## config.mk

```make
export PLATFORM = ihp-sg13g2
export DESIGN_NAME = scorer_input_encoder
export DESIGN_NICKNAME = d
export VERILOG_FILES = /design/src/rtl/scorer_input_encoder.sv
export SDC_FILE = /design/constraint.sdc
export NUM_CORES = 1
export LEC_CHECK = 0
export BUFFER_PORTS_ARGS = -buffer_cell sg13g2_buf_2
export CAP_MARGIN = 0
export CORE_MARGIN = 20
export CORE_UTILIZATION = 55
export CTS_CLUSTER_DIAMETER = 100
export DETAILED_ROUTE_END_ITERATION = 8
export PLACE_DENSITY_LB_ADDON = 0.15
export SKIP_CTS_REPAIR_TIMING = 1
export SKIP_LAST_GASP = 1
export SYNTH_ARGS = -nofsm -noshare
export SYNTH_HDL_FRONTEND = slang
export SYNTH_SLANG_ARGS = --single-unit
```

## constraint.sdc

```tcl
create_clock -name clk -period 2.5 [get_ports clk]
set_clock_uncertainty 0.2 [all_clocks]
set_input_delay 0.125 -clock clk [delete_from_list [all_inputs] [get_ports clk]]
set_output_delay 0.125 -clock clk [all_outputs]
set_load 0.01 [all_outputs]
```

## src/rtl/scorer_input_encoder.sv

```systemverilog
// Scorer keypad front end: synchronises and debounces raw keys, holds an amendable
// pending entry, and emits one ball event per confirm followed by a hold-off window.
module scorer_input_encoder #(
  parameter int DEBOUNCE_CYCLES = 4,
  parameter int HOLDOFF_CYCLES  = 8
) (
  input  logic       clk,
  input  logic       reset,
  input  logic [6:0] key_run,
  input  logic       key_wicket,
  input  logic       key_confirm,
  input  logic       key_cancel,
  input  logic       innings_active,
  output logic       ball_bowled,
  output logic [2:0] runs_scored,
  output logic       wicket_fallen,
  output logic       entry_pending,
  output logic [2:0] pending_runs,
  output logic       pending_wicket,
  output logic       entry_error,
  output logic [1:0] enc_state
);

  // state   | meaning
  // IDLE    | waiting for a run or wicket key
  // SELECT  | entry pending; may be amended, cancelled or confirmed
  // EMIT    | one-cycle ball event towards the tracker
  // HOLDOFF | all presses ignored until the hold-off timer expires
  typedef enum logic [1:0] {
    IDLE    = 2'd0,
    SELECT  = 2'd1,
    EMIT    = 2'd2,
    HOLDOFF = 2'd3
  } state_t;

  localparam logic [7:0] DB_LAST  = 8'(DEBOUNCE_CYCLES - 1);
  localparam logic [7:0] HOLD_LEN = 8'(HOLDOFF_CYCLES);

  logic [9:0] raw_keys;
  logic [9:0] sync1;
  logic [9:0] sync2;
  logic [9:0] level;
  logic [9:0] press;
  logic [7:0] db_cnt [10];

  assign raw_keys = {key_cancel, key_confirm, key_wicket, key_run};

  // db_cnt counts consecutive samples that disagree with the accepted level
  always_ff @(posedge clk or negedge reset) begin
    if (!reset) begin
      sync1 <= '0;
      sync2 <= '0;
      level <= '0;
      press <= '0;
      for (int k = 0; k < 10; k++) db_cnt[k] <= '0;
    end else begin
      sync1 <= raw_keys;
      sync2 <= sync1;
      press <= '0;
      for (int k = 0; k < 10; k++) begin
        if (sync2[k] != level[k]) begin
          if (db_cnt[k] == DB_LAST) begin
            level[k]  <= sync2[k];
            press[k]  <= sync2[k];
            db_cnt[k] <= '0;
          end else begin
            db_cnt[k] <= db_cnt[k] + 8'd1;
          end
        end else begin
          db_cnt[k] <= '0;
        end
      end
    end
  end

  logic [6:0] run_press;
  logic       wkt_press;
  logic       conf_press;
  logic       canc_press;
  logic       run_any;
  logic       run_multi;
  logic [2:0] run_idx;

  assign run_press  = press[6:0];
  assign wkt_press  = press[7];
  assign conf_press = press[8];
  assign canc_press = press[9];
  assign run_any    = |run_press;
  assign run_multi  = (run_press & (run_press - 7'd1)) != 7'd0;

  always_comb begin
    run_idx = '0;
    for (int i = 0; i < 7; i++) begin
      if (run_press[i]) run_idx = 3'(i);
    end
  end

  state_t     state, state_nxt;
  logic [7:0] hold_cnt, hold_nxt;
  logic [2:0] prun_nxt, rs_nxt;
  logic       pwkt_nxt, wf_nxt, ball_nxt, err_nxt;

  always_ff @(posedge clk or negedge reset) begin
    if (!reset) begin
      state          <= IDLE;
      hold_cnt       <= '0;
      pending_runs   <= '0;
      pending_wicket <= 1'b0;
      ball_bowled    <= 1'b0;
      runs_scored    <= '0;
      wicket_fallen  <= 1'b0;
      entry_error    <= 1'b0;
      entry_pending  <= 1'b0;
    end else begin
      state          <= state_nxt;
      hold_cnt       <= hold_nxt;
      pending_runs   <= prun_nxt;
      pending_wicket <= pwkt_nxt;
      ball_bowled    <= ball_nxt;
      runs_scored    <= rs_nxt;
      wicket_fallen  <= wf_nxt;
      entry_error    <= err_nxt;
      entry_pending  <= (state_nxt == SELECT);
    end
  end

  always_comb begin
    state_nxt = state;
    hold_nxt  = hold_cnt;
    prun_nxt  = pending_runs;
    pwkt_nxt  = pending_wicket;
    ball_nxt  = 1'b0;
    rs_nxt    = '0;
    wf_nxt    = 1'b0;
    err_nxt   = 1'b0;
    case (state)
      IDLE: begin
        if (innings_active) begin
          if (run_multi) begin
            err_nxt = 1'b1;
          end else if (run_any || wkt_press) begin
            state_nxt = SELECT;
            prun_nxt  = run_any ? run_idx : 3'd0;
            pwkt_nxt  = wkt_press;
          end else if (conf_press) begin
            err_nxt = 1'b1;
          end
        end
      end
      SELECT: begin
        if (!innings_active || (!run_multi && canc_press)) begin
          state_nxt = IDLE;
          prun_nxt  = '0;
          pwkt_nxt  = 1'b0;
        end else if (run_multi) begin
          err_nxt = 1'b1;
        end else begin
          // amendments land first so a same-cycle confirm emits the updated entry
          if (run_any)   prun_nxt = run_idx;
          if (wkt_press) pwkt_nxt = ~pending_wicket;
          if (conf_press) begin
            state_nxt = EMIT;
            ball_nxt  = 1'b1;
            rs_nxt    = prun_nxt;
            wf_nxt    = pwkt_nxt;
            prun_nxt  = '0;
            pwkt_nxt  = 1'b0;
          end
        end
      end
      EMIT: begin
        state_nxt = HOLDOFF;
        hold_nxt  = HOLD_LEN;
      end
      HOLDOFF: begin
        hold_nxt = hold_cnt - 8'd1;
        if (hold_cnt == 8'd1) state_nxt = IDLE;
      end
      default: state_nxt = IDLE;
    endcase
  end

  assign enc_state = state;

endmodule
```

After elaboration in Yosys (flattened, before gate mapping):

Cells that the tools add are included.

* add/sub/neg operators: 12
* equal/unequal tests: 29
* multiplexer cells: 90
* bitwise logic cells: 2
* reduce and logical (&&, ||, !) cells: 21

Operators by type and width (number)
* 8-bit two-way mux: 20
* 8-bit by 1-bit adder with 8-bit output (second input constant): 10
* 8-bit by 2-bit == test with 1-bit output (second input constant): 10
* 3-bit two-way mux: 17
* 1-bit two-way mux: 41
* 2-bit AND reduction: 10
* 8-bit case mux with 2 select lines: 1
* 2-bit two-way mux: 7
* 1-bit != test: 10
* 8-bit by 1-bit == test with 1-bit output (second input constant): 1
* 2-bit case mux with 4 select lines: 1
* 8-bit by 1-bit subtractor with 8-bit output (second input constant): 1
* 7-bit bitwise AND: 1
* 7-bit nonzero test: 1
* 7-bit OR reduction: 1
* 7-bit by 1-bit subtractor with 7-bit output (second input constant): 1
* 2-bit != test (second input constant): 3
* 3-bit case mux with 2 select lines: 1
* 5-bit AND reduction: 1
* 2-bit by 1-bit == test with 1-bit output (second input constant): 2
* 2-bit == test (second input constant): 2
* 1-bit case mux with 2 select lines: 2
* 2-bit nonzero test: 2
* 3-bit != test (second input constant): 1
* other kinds (5): 7

* register bits after elaboration: 141
* bits of input ports: 13
* output and inout port bits: 13

Longest topological paths before layout:

Gate-level depths: netlist of run 1.

* depth in word-level cells: 11
* gate-level depth with buffers: 9

Worst setup path before layout of run 1:

No wires, ideal clock.

* path type: flip-flop to flip-flop
* from: register press[1]
* to: register entry_pending
* arrival time: 1.085 ns
* data required time: 2.161 ns
* setup slack: 1.077 ns
* cell stages (with the launch flop): 9
* path buffers: 2
* clock period less this slack: 1.423 ns
* path through: dfrbpq_1 > buf_8 > or4_1 > buf_4 > o21ai_1 > and2_2 > nand3_1 > a21o_1 > a221oi_1

* word-level cells in the longest chain between the ends: 9
* elaborated cells on any way between the ends: 15

Ends and longest elaborated chain
* start, declared: RTL line 43 `logic [9:0] press;`
* start signal, assigned by index: RTL line 64 `press[k] <= sync2[k];`
* 7-bit by 1-bit subtractor with 7-bit output: RTL line 89 `assign run_multi = (run_press & (run_press - 7'd1)) != 7'd0;`
* 7-bit bitwise AND: RTL line 89
* 7-bit nonzero test: RTL line 89
* 1-bit logical NOT: RTL line 151 `if (!innings_active || (!run_multi && canc_press)) begin`
* 1-bit logical AND: RTL line 151
* 1-bit logical OR: RTL line 151
* 2-bit two-way mux: RTL line 151
* 2-bit case mux with 4 select lines (*): RTL line 136 `case (state)`
* 2-bit by 1-bit == test with 1-bit output (*): RTL line 123 `entry_pending <= (state_nxt == SELECT);`
* end signal, assigned: RTL line 123
* end, declared: RTL line 17 `output logic entry_pending,`

Every way passes the cells marked *; elsewhere a longest branch is shown, timed or not.
A chain may end at the register's enable or synchronous reset.

Final worst setup path of run 1:

* from: register press[4]
* to: register pending_runs[1]

* word-level cells in the longest chain between the ends: 8
* elaborated cells on any way between the ends: 24

Ends and longest elaborated chain
* 7-bit by 1-bit subtractor with 7-bit output / 3-bit two-way mux (equally long branches): RTL line 89, 94
* 7-bit bitwise AND / 3-bit two-way mux (equally long branches): RTL line 89, 94
* 7-bit nonzero test / 3-bit two-way mux (equally long branches): RTL line 89, 94
* 1-bit logical NOT, or another cell as far along: RTL line 151
* 1-bit logical AND, or another cell as far along: RTL line 151
* 1-bit logical OR, or another cell as far along: RTL line 151
* 3-bit != test (no source line), or another cell as far along
* 5-bit AND reduction (no source line) / 3-bit case mux with 2 select lines (equally long branches)
* end signal, assigned: RTL line 117 `pending_runs <= prun_nxt;`
* end, declared: RTL line 18 `output logic [2:0] pending_runs,`

Parallel ways exist; a longest one is shown, timed or not. The select of a mux whose other input is x is not followed.

==> metrics, run 1 <==
CP Class=flop to flop; P_leak=470 nW; busiest grt layer=Metal2; share of post-route cells with drive strength above 1=11.0%; Hold Crit Start=sync1[5]; Power Total=0.00679 W; crit-path max FO=7; Metal3 Use GR=about a tenth; Final Cycle Share=64.5%; crit path cell chain=or4_1 -> a21o_1 -> o21ai_1 -> o21ai_1 -> nand3b_1 -> o21ai_1; Avg Cell Area, Syn=19.0 um^2; vias=4,287; outcome=finished with violations; failing checks=negative hold slack, max-fanout violations; IO Pins=26; WL/cell=21.5 um; grt Metal4 use=0%; Via density=6.05; top achievable clock speed=0.620 GHz; Initial Util=57.6%; critical-path cell with the highest stage delay=or4_1; largest cells by area after synthesis=dfrbpq_1, nor2_1, xnor2_1, xor2_1, nand2_1; CP arrival=around 1.7 ns; CTS Buf Count=between 40 and 50; GR Metal2 Demand/Resource=around 16%; DR DRC count=0; max-fanout violation count=1; Period minus WS final=1.61 ns; commonest non-fill, non-tap cell in the layout=dfrbpq_1; final wirelength=15.3 mm; Seq/Total Area, Yosys=62.0%; cell mode on critical path=o21ai_1; Hold Slack=-0.00881 ns; die height=182 um; R2R Setup Slk=0.89 ns; H-tree depth=5; Hold Path Stages=0; Synth warnings=1; max cap viols=0; Worst Setup Slack, final=0.888 ns; Cells after Synth=~590; Final HPWL DP=10.5 mm; root buffer selected by CTS=buf_8; Die Wd=182 um; Distinct cells, synth=32; placed cells=627; Worst-path clk slew=~0.03 ns; final slew viol count=0; slew of the pin with the lowest slew margin=approximately 0.35 ns; CP required=approximately 2.5 ns; IO Port Bufs=25; Seq cells post-synth=141; Synth top area share=between 60 and 70%; GRT overflow=0; final setup violation count=0; first-pass GRT wire length=24.9 mm; diodes inserted=0; Clk Latency, worst-skew pair=about 0.37 ns; tapcell count=0; most frequent cells in the layout=dfrbpq_1, nor2_1, nand2_1, inv_1, xnor2_1; Post-DRT Antenna Nets=0; Core ar.=~19,000 um^2; CP Capture Type=flop; RSZ-0062 raised after global routing=false; fin cells=around 710; WHS Endpoint=sync2[5]; worst rel slew slack=85.9%; Clock Path Buffers=3; largest net degree at the start of global routing=17; DRT iter0 DRCs=179; R2R depth=6; post-synth top area cell=dfrbpq_1; RR Endpoint=pending_runs[1]; Synth Cell Area=11,100 um^2; # rows=36; final hold vios=5; crit-path max cell delay=about 0.30 ns; maximum vdd drop=about 4000 uV; Final GP Congestion=0.481; CTS Sinks=141; synthesized net count=599; CTS tree=built; nets=between 700 and 800; Pre-Repair DR Iteration Count=7; full die area=33,200 um^2; ys flop type=dfrbpq_1; gr usage total=6.28%; total negative slack=0 ns; crit start category=flop; Area Growth Syn to Fin=19.8%; P per Cell Area=509 nW/um^2; initial antenna violation count=0; Worst Hold Class=flop to flop; reg2reg start=press[4]; DP Worst Slack=0.883 ns; vias in the first global route=around 4,300
[routing by layer]
layer / vias to the layer above / wire length [um]
Metal1: 2301 / -
Metal4: 0 / 286
Metal5: - / 0
Metal3: 59 / 6520
Metal2: 1927 / 8440
[stage by stage]
stage          hold WS (ns)  utilization [%]  instance area [um^2]
3_3_place_gp        -0.0149             59.2                 11400
2_1_floorplan       -0.0428                -                 11100
3_5_place_dp        -0.0137             59.2                 11400
6_report           -0.00881             69.0                 13300
4_1_cts              -0.370             67.3                 13000
5_1_grt           -0.000793             69.0                 13300
[worst max path at each step]
stage              from              end  cells after the start
2_1_floorplan  press[1]    entry_pending                      8
3_3_place_gp   press[4]  pending_runs[1]                      6
3_5_place_dp   press[4]  pending_runs[0]                      6
4_1_cts        press[4]  pending_runs[1]                      6
5_1_grt        press[5]  pending_runs[1]                      6
6_report       press[4]  pending_runs[1]                      6
[sequential cells by signal, summed over array words and instances, names as in the netlist]
register / count
level: 10
pending_runs: 3
enc_state: 2
entry_pending: 1
sync1: 10
wicket_fallen: 1
press: 10
sync2: 10
runs_scored: 3
hold_cnt: 8
pending_wicket: 1
ball_bowled: 1
entry_error: 1
db_cnt: 80
[report_power, final]
group | internal (W) | total (W) | switching, W
clock | 0.00191 | 0.00271 | 0.000797
combinational | 0.000213 | 0.000511 | 0.000298
sequential | 0.00342 | 0.00357 | 0.000155
total | 0.00554 | 0.00679 | 0.00125
[Yosys cell counts (3+ instances only)]
cell	number
dfrbpq_1	141
nor2_1	89
nand2_1	56
inv_1	42
xnor2_1	41
xor2_1	40
nor3_1	37
o21ai_1	34
nand3_1	25
nand4_1	12
nor4_1	12
a21oi_1	9
a21o_1	6
a22oi_1	6
and2_1	5
buf_1	5
or4_1	4
buf_4	3
[cell type report]
cell class                 count  area, um^2
sequential                   141        6910
multi-input combinational    393        3890
clock buffer                  49        1500
fill                         872        5990
clock inverter                13        70.8
inverter                      42         229
timing repair buffer          71         742
[critical path: cells and delay by family, from the launching register on]
family          cells  cell delay [ns]
compound gates      4             0.58
simple gates        2             0.49
flops               1             0.22
[kinds of logic after synthesis]
logic type / after synthesis / synth area share [%]
AND/OR/NAND/NOR: 253 / 19.0
XOR/XNOR: 81 / 10.6
buffers and inverters: 52 / 3.06
AO/OA/AOI/OAI: 57 / 5.03
flip-flops: 141 / 62.0
multiplexers: 2 / 0.326
Note: power is estimated with default switching activity, not from simulation.
==> run 2, diff against run 1 <==
--- a/config.mk
+++ b/config.mk
@@ -5,6 +5,7 @@
 export SDC_FILE = /design/constraint.sdc
 export NUM_CORES = 1
 export LEC_CHECK = 0
+export ABC_AREA = 1
 export BUFFER_PORTS_ARGS = -buffer_cell sg13g2_buf_2
 export CAP_MARGIN = 0
 export CORE_MARGIN = 20
==> constraint.sdc (replaced) <==
create_clock -name clk -period 1.6 [get_ports clk]
set_clock_uncertainty 0.2 [all_clocks]
set_input_delay 0.08 -clock clk [delete_from_list [all_inputs] [get_ports clk]]
set_output_delay 0.08 -clock clk [all_outputs]
set_load 0.01 [all_outputs]
==> metrics, run 2 <==
final setup violation count=0 (unchanged); commonest non-fill, non-tap cell in the layout=dfrbpq_1 (unchanged); total negative slack=0 ns (unchanged); CP Class=flop to flop (unchanged); Filler Cells Inserted=845 (was 872); DR DRC count=0 (unchanged); CTS tree=built (unchanged); initial antenna violation count=0 (unchanged); CTS Sinks=141 (unchanged); P_leak=461 nW (was 470 nW); Initial Util=57.1% (was 57.6%); WL/cell=19.3 um (was 21.5 um); crit start category=flop (unchanged); CP startpoint=press[2] (was press[4]); Worst Hold Class=flop to flop (unchanged); cell mode on critical path=nand2_2 (was o21ai_1); count leader, synth=dfrbpq_1 (unchanged); final hold vios=7 (was 5); Die Wd=181 um (was 182 um); Final Cycle Share=84.4% (was 64.5%); Synth top area share=63.4% (was 62.0%); max reg flops=80 (unchanged); largest net degree at the start of global routing=17 (unchanged); Metal4 wire length=236 um (was 286 um); vias=4,402 (was 4,287); reg2reg start=press[2] (was press[4]); outcome=finished with violations (unchanged); P per Cell Area=792 nW/um^2 (was 509 nW/um^2); gr usage total=6.38% (was 6.28%); failing checks=negative hold slack, max-fanout violations (unchanged); GRT overflow=0 (unchanged); IO Port Bufs=25 (unchanged); final wirelength=14.9 mm (was 15.3 mm); top achievable clock speed=0.741 GHz (was 0.620 GHz); final slew viol count=0 (unchanged); post-synth top area cell=dfrbpq_1 (unchanged); H-tree depth=5 (unchanged); nets=774 (was 711); Avg Cell Area, Syn=17.3 um^2 (was 19.0 um^2); most frequent cells in the layout=dfrbpq_1, nor2_1, inv_1, nor3_1, nand2_1 (was dfrbpq_1, nor2_1, nand2_1, inv_1, xnor2_1); placed cells=685 (was 627); Top reg by flops=db_cnt (unchanged); slew of the pin with the lowest slew margin=0.317 ns (was 0.353 ns); Clk Latency, worst-skew pair=0.37 ns (about the same); Distinct cells, synth=21 (was 32); first-pass GRT wire length=25.3 mm (was 24.9 mm); Synth Cell Area=10,900 um^2 (was 11,100 um^2); Final GP Congestion=0.499 (was 0.481); critical-path cell with the highest stage delay=dfrbpq_1 (was or4_1); Hold Crit Start=sync1[2] (was sync1[5]); die height=181 um (was 182 um); Metal2 wire length=8.37 mm (was 8.44 mm); share of post-route cells with drive strength above 1=15.7% (was 11.0%); crit-path max cell delay=0.19 ns (was 0.30 ns); Hold Slack=-0.00987 ns (was -0.00881 ns); Metal3 WL=6.28 mm (was 6.52 mm); # rows=36 (unchanged); CP Capture Type=flop (unchanged); RSZ-0062 raised after global routing=false (unchanged); max cap viols=0 (unchanged); synthesized net count=642 (was 599); Pre-Repair DR Iteration Count=4 (was 7); Synth warnings=1 (unchanged); Via density=5.70 (was 6.05); IO Pins=26 (unchanged); crit path cell chain=nor2_2 -> nand3_1 -> nand2_2 -> nor2b_2 -> nand2_2 -> nand2_2 -> nand2_2 -> nor2_2 -> nand2_2 -> nand2_2 (was or4_1 -> a21o_1 -> o21ai_1 -> o21ai_1 -> nand3b_1 -> o21ai_1); CP arrival=1.40 ns (was 1.65 ns); CP required=1.65 ns (was 2.53 ns); Period minus WS final=1.35 ns (was 1.61 ns); worst rel slew slack=87.3% (was 85.9%); vias in the first global route=4,429 (was 4,313); full die area=32,700 um^2 (was 33,200 um^2); CTS Buf Count=49 (unchanged); tapcell count=0 (unchanged); largest cells by area after synthesis=dfrbpq_1, nor2_1, nor3_1, inv_1, nand2_1 (was dfrbpq_1, nor2_1, xnor2_1, xor2_1, nand2_1); Worst-path clk slew=0.02 ns (was 0.03 ns); top cells by count, synth=dfrbpq_1, nor2_1, inv_1, nor3_1, nand2_1 (was dfrbpq_1, nor2_1, nand2_1, inv_1, xnor2_1); diodes inserted=0 (unchanged); ys flop type=dfrbpq_1 (unchanged); root buffer selected by CTS=buf_8 (unchanged); DRT iter0 DRCs=219 (was 179); Post-DRT Antenna Nets=0 (unchanged); Clock Path Buffers=3 (unchanged); max-fanout violation count=1 (unchanged); maximum vdd drop=30,900 uV (was 3900 uV); Cells after Synth=629 (was 586); Area Growth Syn to Fin=22.3% (was 19.8%); crit-path max FO=7 (unchanged); Final HPWL DP=10.6 mm (was 10.5 mm); Seq cells post-synth=141 (unchanged); Seq/Total Area, Yosys=63.4% (was 62.0%); fin cells=772 (was 709); Core ar.=19,100 um^2 (was 19,300 um^2)
## run 2: cell count changes after synthesis, sizes merged, moves of 5 or more
| cell | change |
|---|---|
| a21o | -6 |
| a22oi | -5 |
| buf | -9 |
| inv | +51 |
| nand2 | +31 |
| nand3 | -10 |
| nand4 | -12 |
| nor2 | +29 |
| nor2b | +18 |
| nor3 | +42 |
| nor4 | +5 |
| xnor2 | -40 |
| xor2 | -29 |
## run 2: layer usage
metal   part of all wire (%)  vias to the layer above  GRT usage (%)
Metal1                     -                     2413              -
Metal4                   1.6                        2          0.137
Metal2                    56                     1940           16.2
Metal5                 0.034                        -              0
Metal3                    42                       47           9.94
## run 2: cell type report
| class | count | area [um^2] | area share (%) |
|---|---|---|---|
| Clock buffer | 49 | 1500 | 11.3 |
| Clock inverter | 13 | 70.8 | 0.531 |
| Inverter | 93 | 512 | 3.84 |
| Multi-Input combinational cell | 394 | 3450 | 25.9 |
| Sequential cell | 141 | 6910 | 51.9 |
| Timing Repair Buffer | 82 | 869 | 6.53 |
## run 2: path summary, 6_finish.rpt
kind,cells after the start,slack (ns),to
max,10,0.25,pending_runs[0]
min reg2reg,0,-0.01,sync2[2]
min in group asynchronous,3,0.24,db_cnt[22]
max in group asynchronous,4,0.57,press[7]
max reg2reg,10,0.25,pending_runs[0]
min,0,-0.01,sync2[2]
## run 2: per-stage QoR
| stage | worst slack [ns] | cell area [um^2] | total power, W | util [%] | hold slack [ns] |
|---|---|---|---|---|---|
| finish | 0.250 | 13300 | 0.0106 | 69.8 | -0.00987 |
| global route | 0.150 | 13300 | 0.0109 | 69.8 | 0.000658 |
| CTS | 0.256 | 12900 | 0.0106 | 67.7 | -0.415 |
| detailed placement | 0.265 | 11300 | 0.00634 | 59.4 | -0.0288 |
| global placement | 0.319 | 11300 | 0.00628 | 59.4 | -0.0288 |
| floorplan | 0.382 | 10900 | 0.00608 | - | -0.0878 |
## run 2: report_power, final
part	switching, W	total (W)	internal, W
Combinational	0.000496	0.000806	0.000310
Clock	0.00123	0.00421	0.00298
Sequential	0.000196	0.00553	0.00534
Total	0.00192	0.0106	0.00863
## run 2: cell families after synthesis
| kind of cell | after synthesis | share of synthesized area (%) |
|---|---|---|
| DFF | 141 | 63.4 |
| and+or+nand+nor | 340 | 26.6 |
| xor gates and xnor gates | 12 | 1.60 |
| AOI/OAI and AO/OA | 42 | 3.57 |
| buffers and inverters | 94 | 4.83 |
## run 2: worst max-delay path: cells and delay by family (launching register included)
kind          cells  cell delay, ns
simple gates     10            0.85
flops             1            0.19
